`config.mk`:
```
export PLATFORM = ihp-sg13g2
export DESIGN_NAME = gain_split
export DESIGN_NICKNAME = d
export VERILOG_FILES = /design/src/rtl/gain_split.sv
export SDC_FILE = /design/constraint.sdc
export NUM_CORES = 1
export LEC_CHECK = 0
export ABC_AREA = 0
export ABC_CLOCK_PERIOD_IN_PS = 1400
export BUFFER_PORTS_ARGS = -buffer_cell sg13g2_buf_2
export CORE_MARGIN = 20
export CORE_UTILIZATION = 40
export CTS_CLUSTER_SIZE = 8
export DETAILED_ROUTE_END_ITERATION = 7
export PLACE_DENSITY = 0.71
export SETUP_SLACK_MARGIN = 0.02
export SYNTH_ARGS = -nofsm -noshare
export SYNTH_HDL_FRONTEND = slang
export SYNTH_SLANG_ARGS = --single-unit
```
`constraint.sdc`:
```
create_clock -name clk -period 1.4 [get_ports clk]
set_input_delay 0.28 -clock clk [delete_from_list [all_inputs] [get_ports clk]]
set_output_delay 0.28 -clock clk [all_outputs]
set_load 0.05 [all_outputs]
```
`src/rtl/gain_split.sv`:
```
// rtl/gain_split.sv - splits combined ISI value z into coarse index x and fine offset y via restoring division.
// Optional err output guarded by GAIN_SPLIT_ERR_EN.
module gain_split #(
  parameter int bit_isi = 8,
  parameter int g       = 7,
  parameter int bit_g   = $clog2(g)
) (
  input  logic               clk,
  input  logic               clr_n,
  input  logic [bit_isi-1:0] isi_z,
  input  logic               in_valid,
  output logic               in_ready,
  output logic [bit_isi-1:0] isi_x,
  output logic [bit_g-1:0]   isi_y,
  output logic               out_valid,
  input  logic               out_ready
`ifdef GAIN_SPLIT_ERR_EN
  ,
  output logic               err
`endif
);

  localparam int                 CW       = (bit_isi > 1) ? $clog2(bit_isi) : 1;
  localparam logic [CW-1:0]      CNT_INIT = CW'(bit_isi - 1);
  localparam logic [CW-1:0]      CNT_ONE  = CW'(1);
  localparam logic [bit_isi-1:0] ONE_X    = bit_isi'(1);
  localparam logic [bit_g:0]     G_T      = (bit_g + 1)'(g);

  typedef enum logic [1:0] {IDLE, DIV, FIN, DONE} state_t;

  state_t             state_q;
  logic [bit_isi-1:0] d_q;
  logic [bit_g-1:0]   rem_q;
  logic [bit_isi-1:0] quot_q;
  logic [CW-1:0]      cnt_q;
  logic               zero_q;
  logic               in_ready_q;
  logic               out_valid_q;
  logic [bit_isi-1:0] isi_x_q;
  logic [bit_g-1:0]   isi_y_q;
`ifdef GAIN_SPLIT_ERR_EN
  logic               err_q;
`endif

  logic [bit_g:0]     t_d;
  logic               take_d;
  logic [bit_g-1:0]   rem_d;
  logic [bit_isi-1:0] quot_d;

  // One restoring step: t < g whenever it is not subtracted, so it always fits in rem.
  always_comb begin
    t_d    = {rem_q, d_q[bit_isi-1]};
    take_d = (t_d >= G_T);
    rem_d  = take_d ? bit_g'(t_d - G_T) : t_d[bit_g-1:0];
    quot_d = {quot_q[bit_isi-2:0], take_d};
  end

  always_ff @(posedge clk or negedge clr_n) begin
    if (!clr_n) begin
      state_q     <= IDLE;
      d_q         <= '0;
      rem_q       <= '0;
      quot_q      <= '0;
      cnt_q       <= '0;
      zero_q      <= 1'b0;
      in_ready_q  <= 1'b1;
      out_valid_q <= 1'b0;
      isi_x_q     <= '0;
      isi_y_q     <= '0;
`ifdef GAIN_SPLIT_ERR_EN
      err_q       <= 1'b0;
`endif
    end else begin
      case (state_q)
        IDLE: begin
          // Coming back from DONE, in_ready rises one cycle after the output handshake.
          if (!in_ready_q) begin
            in_ready_q <= 1'b1;
          end else if (in_valid) begin
            zero_q     <= (isi_z == '0);
            d_q        <= (isi_z == '0) ? '0 : isi_z - ONE_X;
            rem_q      <= '0;
            quot_q     <= '0;
            cnt_q      <= CNT_INIT;
            in_ready_q <= 1'b0;
            state_q    <= DIV;
          end
        end
        DIV: begin
          d_q    <= d_q << 1;
          rem_q  <= rem_d;
          quot_q <= quot_d;
          if (cnt_q == '0) begin
            state_q <= FIN;
          end else begin
            cnt_q <= cnt_q - CNT_ONE;
          end
        end
        FIN: begin
          if (zero_q) begin
            isi_x_q <= '0;
            isi_y_q <= '0;
          end else begin
            isi_x_q <= quot_q + ONE_X;
            isi_y_q <= rem_q;
          end
`ifdef GAIN_SPLIT_ERR_EN
          err_q       <= zero_q;
`endif
          out_valid_q <= 1'b1;
          state_q     <= DONE;
        end
        DONE: begin
          if (out_ready) begin
            out_valid_q <= 1'b0;
`ifdef GAIN_SPLIT_ERR_EN
            err_q       <= 1'b0;
`endif
            state_q     <= IDLE;
          end
        end
        default: state_q <= IDLE;
      endcase
    end
  end

  assign in_ready  = in_ready_q;
  assign out_valid = out_valid_q;
  assign isi_x     = isi_x_q;
  assign isi_y     = isi_y_q;
`ifdef GAIN_SPLIT_ERR_EN
  assign err       = err_q;
`endif

endmodule

```
==> metrics.txt, run 1 <==
CTS tree=built; GPL Wtd Cong=a little over 0.5; clock tree root buffer cell=buf_4; f_max=between 900 and 1000 MHz; htree depth=3; number of nets with antenna violations after routing=0; Top FF cell, synth=dfrbpq_1; clk_skew=0.004801 ns; ANT cells=0; initial antenna violation count=0; clk buf depth=2; Final Core Density=a little under half; Tapcell Cnt=0; Starting Density=42.48%; area leader, netlist=dfrbpq_1; DP HPWL=3726 µm; Clock Sinks=38; vias=1392; Critical Path Source Type=flop; run status=complete, no violations; Hold Violations, Final=0; # DRC=0; Final setup viols=0; Peak VDD IR=roughly 0.0093 V; DRT Pass-1 Iters=4; syn nets=207; Synth Instances=just under 200; Req. time, crit path=1.50 ns; Critical Path AT=1.17 ns; Core Rows=23; Power Density=1072 mW/mm²; RSZ-0062 raised after global routing=false; crit path to=d_q[4]$_DFFE_PN0P_; Worst path max stage delay=0.26 ns; final WL=4875 µm; period utilisation layout=between 70% and 80%; relative slew slack=88.86%; R2R Setup Slk=0.32 ns; Top Metal Used=Metal4; Hold Worst Slack=0.2600 ns; clock group share of total power=11.8%; core outline area=0.007971 mm²; Synth Cell Area=0.003386 mm²; hold crit path type=input port to flop; vias in the first global route=1403; Final Instance Area=0.003761 mm²; critical path class=flop to flop; Psw=around 1.2 mW; number of port buffers=24; crit-path cells=buf_1 > inv_1 > o21ai_1 > buf_1 > a22oi_1 > o21ai_1; CTS clk-pin slew, worst paths=0.04 ns; Yosys cell types=32; Avg Cell Area, Syn=17.36 µm²; Worst-Skew Late Latency=0.22 ns; Leak=between 200 and 300 nW; Avg WL per Cell=20.66 µm; post-synthesis sequential area ratio=54.99%; Commonest cells post-synth=38 x dfrbpq_1, 23 x nand2_1, 22 x inv_1, 22 x o21ai_1, 16 x a22oi_1; DR WL Metal4=9 µm; critical register-to-register path startpoint=state_q[1]$_DFFE_PN0P_; internal power=between 2 and 3 mW; Metal3 routed WL=2354 µm; Global Route Usage Sum=3.984%; Via density=5.898; Critical Path Start=state_q[1]$_DFFE_PN0P_; Nets=248; largest net degree at the start of global routing=9; R2R Path End=d_q[4]$_DFFE_PN0P_; Die Height=between 100 and 150 µm; I/O Pins=25; Comb power frac=29.3%; Final Slew Violations=0; Crit path depth=6; Sw Ratio=between 30% and 40%; Synth warnings=1; CTS Hold Bufs=0; cells resized by post-CTS repair=0; initial detailed-routing violation count=44; share of cells above drive strength 1=18.64%; DP Area=0.003620 mm²; final worst path period need=around 1.1 ns; total grt overflow=0; Sequential Power Share=between 50 and 60%; Least-Margin Pin Slew=0.2793 ns; area share of the largest cell type after synthesis=a little over half; WL Metal2=roughly 2500 µm; setup tns final=0 ns; Crit. End Element=flop; CP max stage cell=dfrbpq_1; r2r worst-path depth=6; Num CTS Buffers=9; # Post-CTS Setup Buffers=0; die area=roughly 0.017 mm²; area delta synth->final=11.09%; Worst Path Max Fanout=8; most common cell in the netlist=dfrbpq_1; Post-Layout Cell Count=236; max-fanout violation count=0; top cell family by delay on the critical path=buffers and inverters; chip width=between 100 and 150 µm; wire length of the first global-routing pass=7646 µm; Synth area leaders=dfrbpq_1 55%, o21ai_1 5.9%, a22oi_1 5.1%; flops & latches, synth=38; Placed Cells=about 230; CP bufs+invs=3; Max Cap Viol=0
==> layout make-up <==
class	instances	area, µm²
Fill cell	483	4209
Sequential cell	38	1862
Multi-Input combinational cell	126	1306
Timing Repair Buffer	39	332.0
Clock buffer	9	130.6
Inverter	22	119.8
Clock inverter	2	10.89
==> stage by stage <==
stage | total power, mW | setup WS (ns)
after floorplan | 3.298 | 0.4394
after global placement | 3.562 | 0.2496
after detailed placement | 3.589 | 0.2384
after CTS | 4.068 | 0.3276
after global routing | 4.251 | 0.2269
final | 4.033 | 0.3221
==> registers in the layout, indices dropped and copies added (netlist names) <==
name and count:
isi_y 3, isi_x 8, d_q 8, state_q 2, cnt_q 3, in_ready 1, rem_q 3, zero_q 1
quot_q 8, out_valid 1
==> cells by family after synthesis <==
| family | share of synthesized area [%] |
|---|---|
| flip-flops | 54.99 |
| AO/OA/AOI/OAI | 16.33 |
| XOR/XNOR | 4.288 |
| buffers and inverters | 6.432 |
| multiplexers | 2.144 |
| AND/OR/NAND/NOR | 15.81 |
==> tightest hold or removal path, stage by stage <==
cell	delay [ns]
buf_2	0.06
nand2_1	0.04
a22oi_1	0.06
==> layer usage <==
layer / up-vias / GRT usage [%]
Metal5: - / 0
Metal4: 0 / 0
Metal2: 601 / 9.449
Metal1: 787 / -
Metal3: 4 / 6.797
==> power by group through the flow <==
stage | Clock (mW) | Sequential [mW] | Combinational, mW
2_1_floorplan | 0 | 2.55 | 0.752
3_3_place_gp | 0 | 2.40 | 1.17
3_5_place_dp | 0 | 2.40 | 1.19
4_1_cts | 0.492 | 2.38 | 1.19
5_1_grt | 0.523 | 2.43 | 1.30
6_report | 0.475 | 2.38 | 1.18
==> layout by cell type, fill, tap and decap left out, drive strengths merged, types with 3 or more instances in the layout <==
cell type and count:
a21oi 10, dfrbpq 38, o21ai 22, nor3 9, buf 48, a221oi 4, xnor2 3, xor2 7
nand3 4, a22oi 16, nand2b 9, mux2 4, nand2 24, inv 24
==> worst min-delay path by stage <==
stage	start	to	depth (start not counted)
5_1_grt	in_valid	state_q[0]$_DFFE_PN0P_	3
3_3_place_gp	isi_x[6]$_DFFE_PN0P_	isi_x[6]$_DFFE_PN0P_	2
2_1_floorplan	d_q[3]$_DFFE_PN0P_	d_q[3]$_DFFE_PN0P_	2
4_1_cts	in_valid	state_q[0]$_DFFE_PN0P_	3
3_5_place_dp	isi_y[2]$_DFFE_PN0P_	isi_y[2]$_DFFE_PN0P_	2
6_report	in_valid	state_q[0]$_DFFE_PN0P_	3
(Power assumes the default switching activity.)
==> inputs of run 2 (changes only) <==
ABC_AREA = 1   (was 0)
ABC_CLOCK_PERIOD_IN_PS = 1000   (was 1400)
clock period = 1 ns   (was 1.4 ns; I/O delays follow)
==> run 2 against run 1 <==
- maximum frequency increased by 15%
- wire length increased by 14%
- clock-buffer cell count unchanged
- synthesized cell count increased by 8.7%
- flip-flop and latch count unchanged
- cell count increased by 16%
- critical endpoint is now isi_x[7]$_DFFE_PN0P_
==> metrics.txt, run 2 <==
Critical Path AT=1.03 ns (was 1.17 ns); final WL=5534 µm (was 4875 µm); Hold Violations, Final=0 (unchanged); Tapcell Cnt=0 (unchanged); Synth warnings=1 (unchanged); flops & latches, synth=38 (unchanged); Top FF cell, synth=dfrbpq_1 (unchanged); Yosys cell types=20 (was 32); most common cell after layout, fill and taps aside=o21ai_1 (was dfrbpq_1); Max Cap Viol=0 (unchanged); critical path class=flop to flop (unchanged); final worst path period need=0.9386 ns (was 1.078 ns); Sw Ratio=31.06% (was 30.17%); htree depth=3 (unchanged); DP HPWL=4266 µm (was 3726 µm); Nets=286 (was 248); Final Slew Violations=0 (unchanged); Avg WL per Cell=20.20 µm (was 20.66 µm); relative slew slack=90.86% (was 88.86%); ANT cells=0 (unchanged); largest net degree at the start of global routing=9 (unchanged); vias in the first global route=1588 (was 1403); Avg Cell Area, Syn=15.54 µm² (was 17.36 µm²); Req. time, crit path=1.09 ns (was 1.50 ns); fill cell count=467 (was 483); setup tns final=0 ns (unchanged); I/O Pins=25 (unchanged); Num CTS Buffers=9 (unchanged); Crit. End Element=flop (unchanged); GPL Wtd Cong=0.5122 (was 0.5051); DRT Pass-1 Iters=4 (unchanged); Critical Path Source Type=flop (unchanged); Die Height=130.8 µm (was 132 µm); total grt overflow=0 (unchanged); Critical Path Start=quot_q[0]$_DFFE_PN0P_ (was state_q[1]$_DFFE_PN0P_); RSZ-0062 raised after global routing=true (was false); area delta synth->final=17.68% (was 11.09%); run status=complete, no violations (unchanged); post-synthesis sequential area ratio=56.50% (was 54.99%); Commonest cells post-synth=38 x dfrbpq_1, 38 x o21ai_1, 35 x inv_1 (was 38 x dfrbpq_1, 23 x nand2_1, 22 x inv_1, 22 x o21ai_1, 16 x a22oi_1); initial detailed-routing violation count=62 (was 44); clock tree root buffer cell=buf_4 (unchanged); clock group share of total power=12.3% (was 11.8%); CTS tree=built (unchanged); clk buf depth=2 (unchanged); Sequential Power Share=55.1% (was 58.9%); Worst Path Max Fanout=2 (was 8); die area=0.01710 mm² (was 0.01742 mm²); Global Route Usage Sum=4.665% (was 3.984%); f_max=1065 MHz (was 927.8 MHz); # DRC=0 (unchanged); hold crit path type=input port to flop (unchanged); chip width=130.8 µm (was 132 µm); Starting Density=42.00% (was 42.48%); Leak=264.5 nW (was 278.7 nW); clk_skew=0.004069 ns (was 0.004801 ns); share of cells above drive strength 1=18.61% (was 18.64%); Final setup viols=0 (unchanged); Synth Cell Area=0.003295 mm² (was 0.003386 mm²); area share of the largest cell type after synthesis=56.50% (was 54.99%); Core Rows=23 (unchanged); Tot Pwr=5.570 mW (was 4.033 mW); internal power=3.839 mW (was 2.816 mW); max-fanout violation count=0 (unchanged); Synth Instances=212 (was 195); number of port buffers=24 (unchanged); Comb power frac=32.6% (was 29.3%); wire length of the first global-routing pass=8935 µm (was 7646 µm); Psw=1.730 mW (was 1.217 mW); period utilisation layout=93.86% (was 76.99%); area leader, netlist=dfrbpq_1 (unchanged); Power Density=1437 mW/mm² (was 1072 mW/mm²); most frequent cells in the layout=38 x o21ai_1, 37 x inv_1, 36 x dfrbpq_1 (was 38 x dfrbpq_1, 27 x buf_2, 24 x inv_1); Worst-Skew Late Latency=0.23 ns (was 0.22 ns); Clock Sinks=38 (unchanged); core outline area=0.007845 mm² (was 0.007971 mm²); min-delay src=isi_z[7] (was in_valid); Via density=5.609 (was 5.898); number of nets with antenna violations after routing=0 (unchanged); Peak VDD IR=0.007701 V (was 0.009334 V); initial antenna violation count=0 (unchanged); Least-Margin Pin Slew=0.2291 ns (was 0.2793 ns); critical register-to-register path startpoint=quot_q[0]$_DFFE_PN0P_ (was state_q[1]$_DFFE_PN0P_); CTS clk-pin slew, worst paths=0.04 ns (about the same); Synth area leaders=dfrbpq_1 56%, o21ai_1 10%, nand2_1 7.0% (was dfrbpq_1 55%, o21ai_1 5.9%, a22oi_1 5.1%); syn nets=224 (was 207); vias=1537 (was 1392)
-- run 2: through the flow --
stage,hold WS [ns],worst slack [ns],utilization (%),area [µm²],instances
6_report,0.1667,0.06138,49.42,3877,274
4_1_cts,0.1590,0.02814,48.80,3828,270
3_5_place_dp,0.2826,-0.02330,46.99,3687,259
3_3_place_gp,0.2796,0.01668,46.99,3687,259
2_1_floorplan,0.2679,0.1023,-,3295,212
5_1_grt,0.1698,-0.007515,49.42,3877,274
-- run 2: power groups by stage --
| stage | logic, mW | clock network (mW) | registers (mW) |
|---|---|---|---|
| after floorplan | 0.950 | 0 | 3.30 |
| after global placement | 1.72 | 0 | 3.08 |
| after detailed placement | 1.77 | 0 | 3.09 |
| after CTS | 1.78 | 0.701 | 3.07 |
| after global routing | 2.03 | 0.756 | 3.11 |
| final | 1.82 | 0.683 | 3.07 |
-- run 2: cells by family after synthesis --
family	count (synthesis)	synth area share [%]
buf+inv	42	7.654
flops	38	56.50
simple gates	76	19.16
xor+xnor	6	2.643
compound gates	50	14.04
-- run 2: routing by layer --
layer / wire, µm / up-vias / track usage [%]
Metal5: 0 / - / 0
Metal4: 61 / 0 / 0
Metal3: 2606 / 19 / 7.802
Metal2: 2867 / 675 / 11.27
Metal1: - / 843 / -
-- run 2: worst max-delay path, stage by stage (launching register included) --
cell and delay [ns]:
dfrbpq_1 0.19, nand3_1 0.11, nor2_2 0.07, nand4_1 0.15, xor2_1 0.15, o21ai_1 0.12
-- run 2: final cells by class --
| class | instances | area, µm² | share of cell area [%] |
|---|---|---|---|
| clock buffers | 9 | 130.6 | 3.369 |
| clock inverters | 2 | 10.89 | 0.2808 |
| inverters | 37 | 205.0 | 5.288 |
| multi-input cells | 132 | 1188 | 30.65 |
| flip-flops and latches | 38 | 1865 | 48.10 |
| repair buffers | 56 | 477.2 | 12.31 |
-- run 2: timing repair --
item,4_1_cts,5_1_grt
setup buffers,0,4
endpoints found under the setup margin,0,24
hold endpoints to repair,0,0
hold buffers,0,0
resized for setup,0,7
-- run 2: final timing paths --
check | cells after the start | endpoint | slack [ns]
max | 5 | isi_x[7]$_DFFE_PN0P_ | 0.06
min | 3 | d_q[7]$_DFFE_PN0P_ | 0.17
max reg2reg | 5 | isi_x[7]$_DFFE_PN0P_ | 0.06
min reg2reg | 2 | isi_y[1]$_DFFE_PN0P_ | 0.29
max in group asynchronous | 2 | isi_x[7]$_DFFE_PN0P_ | 0.48
min in group asynchronous | 1 | isi_x[2]$_DFFE_PN0P_ | 0.22
==> inputs of run 3 (changes only) <==
CORE_MARGIN = 18   (was 20)
==> run 3 against run 2 <==
- flip-flop and latch count unchanged
- via count down 3.1%
- cell count down 1.1%
- combinational power down 3%
- first-iteration DRC count up 3.2%
- register-to-register slack better by 0.05 ns
- largest cell class unchanged
==> metrics.txt, run 3 (same netlist as run 2, synthesis figures left out) <==
run status=complete, no violations (unchanged); internal power=3.819 mW (was 3.839 mW); critical register-to-register path startpoint=quot_q[2]$_DFFE_PN0P_ (was quot_q[0]$_DFFE_PN0P_); Critical Path AT=0.98 ns (was 1.03 ns); min-delay src=isi_z[7] (unchanged); largest net degree at the start of global routing=9 (unchanged); max-fanout violation count=0 (unchanged); Placed Cells=259 (unchanged); Final setup viols=0 (unchanged); Critical Path Start=quot_q[2]$_DFFE_PN0P_ (was quot_q[0]$_DFFE_PN0P_); number of nets with antenna violations after routing=0 (unchanged); Die Height=126.8 µm (was 130.8 µm); Global Route Usage Sum=4.869% (was 4.665%); htree depth=3 (unchanged); vias in the first global route=1496 (was 1588); initial antenna violation count=0 (unchanged); DR WL Metal4=138 µm (was 61 µm); Clock Sinks=38 (unchanged); Starting Density=42.00% (unchanged); Leak=262.8 nW (was 264.5 nW); Comb power frac=32.1% (was 32.6%); vias=1489 (was 1537); Hold Worst Slack=0.1607 ns (was 0.1667 ns); Post-Layout Cell Count=271 (was 274); f_max=1125 MHz (was 1065 MHz); number of port buffers=24 (unchanged); Metal3 routed WL=2328 µm (was 2606 µm); wire length of the first global-routing pass=8481 µm (was 8935 µm); Worst-Skew Late Latency=0.22 ns (was 0.23 ns); final WL=5169 µm (was 5534 µm); most common cell after layout, fill and taps aside=o21ai_1 (unchanged); Critical Path Source Type=flop (unchanged); DP Area=0.003701 mm² (was 0.003687 mm²); DP HPWL=4078 µm (was 4266 µm); chip width=126.8 µm (was 130.8 µm); core outline area=0.007845 mm² (unchanged); Tapcell Cnt=0 (unchanged); GPL Wtd Cong=0.4863 (was 0.5122); Num CTS Buffers=9 (unchanged); I/O Pins=25 (unchanged); share of cells above drive strength 1=22.14% (was 18.61%); Hold Violations, Final=0 (unchanged); Power Density=1424 mW/mm² (was 1437 mW/mm²); relative slew slack=93.20% (was 90.86%); Final Instance Area=0.003870 mm² (was 0.003877 mm²); Worst Path Max Fanout=3 (was 2); Sw Ratio=30.71% (was 31.06%); period utilisation layout=88.86% (was 93.86%); hold crit path type=input port to flop (unchanged); DRT Pass-1 Iters=4 (unchanged); CTS clk-pin slew, worst paths=0.04 ns (about the same); Sequential Power Share=56.0% (was 55.1%); Final Slew Violations=0 (unchanged); Max Cap Viol=0 (unchanged); WL Metal2=2703 µm (was 2867 µm); Req. time, crit path=1.09 ns (about the same); Avg WL per Cell=19.07 µm (was 20.20 µm); Nets=283 (was 286); RSZ-0062 raised after global routing=false (was true); CTS tree=built (unchanged); most frequent cells in the layout=38 x o21ai_1, 36 x inv_1, 36 x buf_2 (was 38 x o21ai_1, 37 x inv_1, 36 x dfrbpq_1); ANT cells=0 (unchanged); clk_skew=0.005864 ns (was 0.004069 ns); final worst path period need=0.8886 ns (was 0.9386 ns); critical path class=flop to flop (unchanged); clk buf depth=2 (unchanged); Peak VDD IR=0.008439 V (was 0.007701 V); Via density=5.494 (was 5.609); Core Rows=23 (unchanged); Crit. End Element=flop (unchanged); Least-Margin Pin Slew=0.1706 ns (was 0.2291 ns); Psw=1.693 mW (was 1.730 mW); clock group share of total power=11.9% (was 12.3%); clock tree root buffer cell=buf_4 (unchanged); Final Core Density=49.33% (was 49.42%); # DRC=0 (unchanged); Place WS=-0.01951 ns (was -0.02330 ns); Setup WS post-layout=0.1114 ns (was 0.06138 ns); total grt overflow=0 (unchanged); area delta synth->final=17.46% (was 17.68%); initial detailed-routing violation count=64 (was 62); die area=0.01607 mm² (was 0.01710 mm²)
==> run 3: cell types whose count changed in the layout (fill, tap and decap cells not counted), sizes merged <==
cell,delta
buf,-3
==> run 3: power by group through the flow <==
stage / Combinational (mW) / Clock (mW) / Sequential (mW)
2_1_floorplan: 0.950 / 0 / 3.30
3_3_place_gp: 1.71 / 0 / 3.09
3_5_place_dp: 1.74 / 0 / 3.10
4_1_cts: 1.75 / 0.680 / 3.08
5_1_grt: 2.01 / 0.739 / 3.13
6_report: 1.77 / 0.655 / 3.09
==> run 3: worst paths after layout <==
check	to	slack [ns]	cells past startpoint
worst max-delay path	isi_x[7]$_DFFE_PN0P_	0.11	5
min in group asynchronous	isi_x[4]$_DFFE_PN0P_	0.17	1
max in group asynchronous	d_q[6]$_DFFE_PN0P_	0.56	3
worst min-delay path	d_q[7]$_DFFE_PN0P_	0.16	3
worst min register to register	isi_x[0]$_DFFE_PN0P_	0.29	2
worst max register to register	isi_x[7]$_DFFE_PN0P_	0.11	5
==> run 3: cell type report <==
cell class,instances,area (µm²)
fill,479,3975
sequential,38,1867
multi-input combinational,132,1188
timing repair buffer,53,466.3
inverter,37,206.8
clock buffer,9,130.6
clock inverter,2,10.89
==> run 3: worst max-delay path, stage by stage (launching register included) <==
cell and delay [ns]:
dfrbpq_1 0.20, nand3_1 0.12, nor2_2 0.07, nand4_1 0.14, xor2_1 0.14, o21ai_1 0.09
==> run 3: per-stage QoR <==
stage | power, mW | setup TNS (ns)
2_1_floorplan | 4.252 | 0
3_3_place_gp | 4.792 | 0
3_5_place_dp | 4.842 | -0.05433
4_1_cts | 5.506 | 0
5_1_grt | 5.880 | 0
6_report | 5.511 | 0
==> run 3: metal layers <==
layer	part of all wire, %	global-route usage, %
Metal2	52	12.20
Metal5	0	0
Metal3	45	7.810
Metal4	2.7	0
==> run 3: timing repair <==
item,4_1_cts,5_1_grt
endpoints found under the setup margin,0,22
hold buffers,0,0
hold endpoints to repair,0,0
setup buffers,0,1
resized for setup,0,9
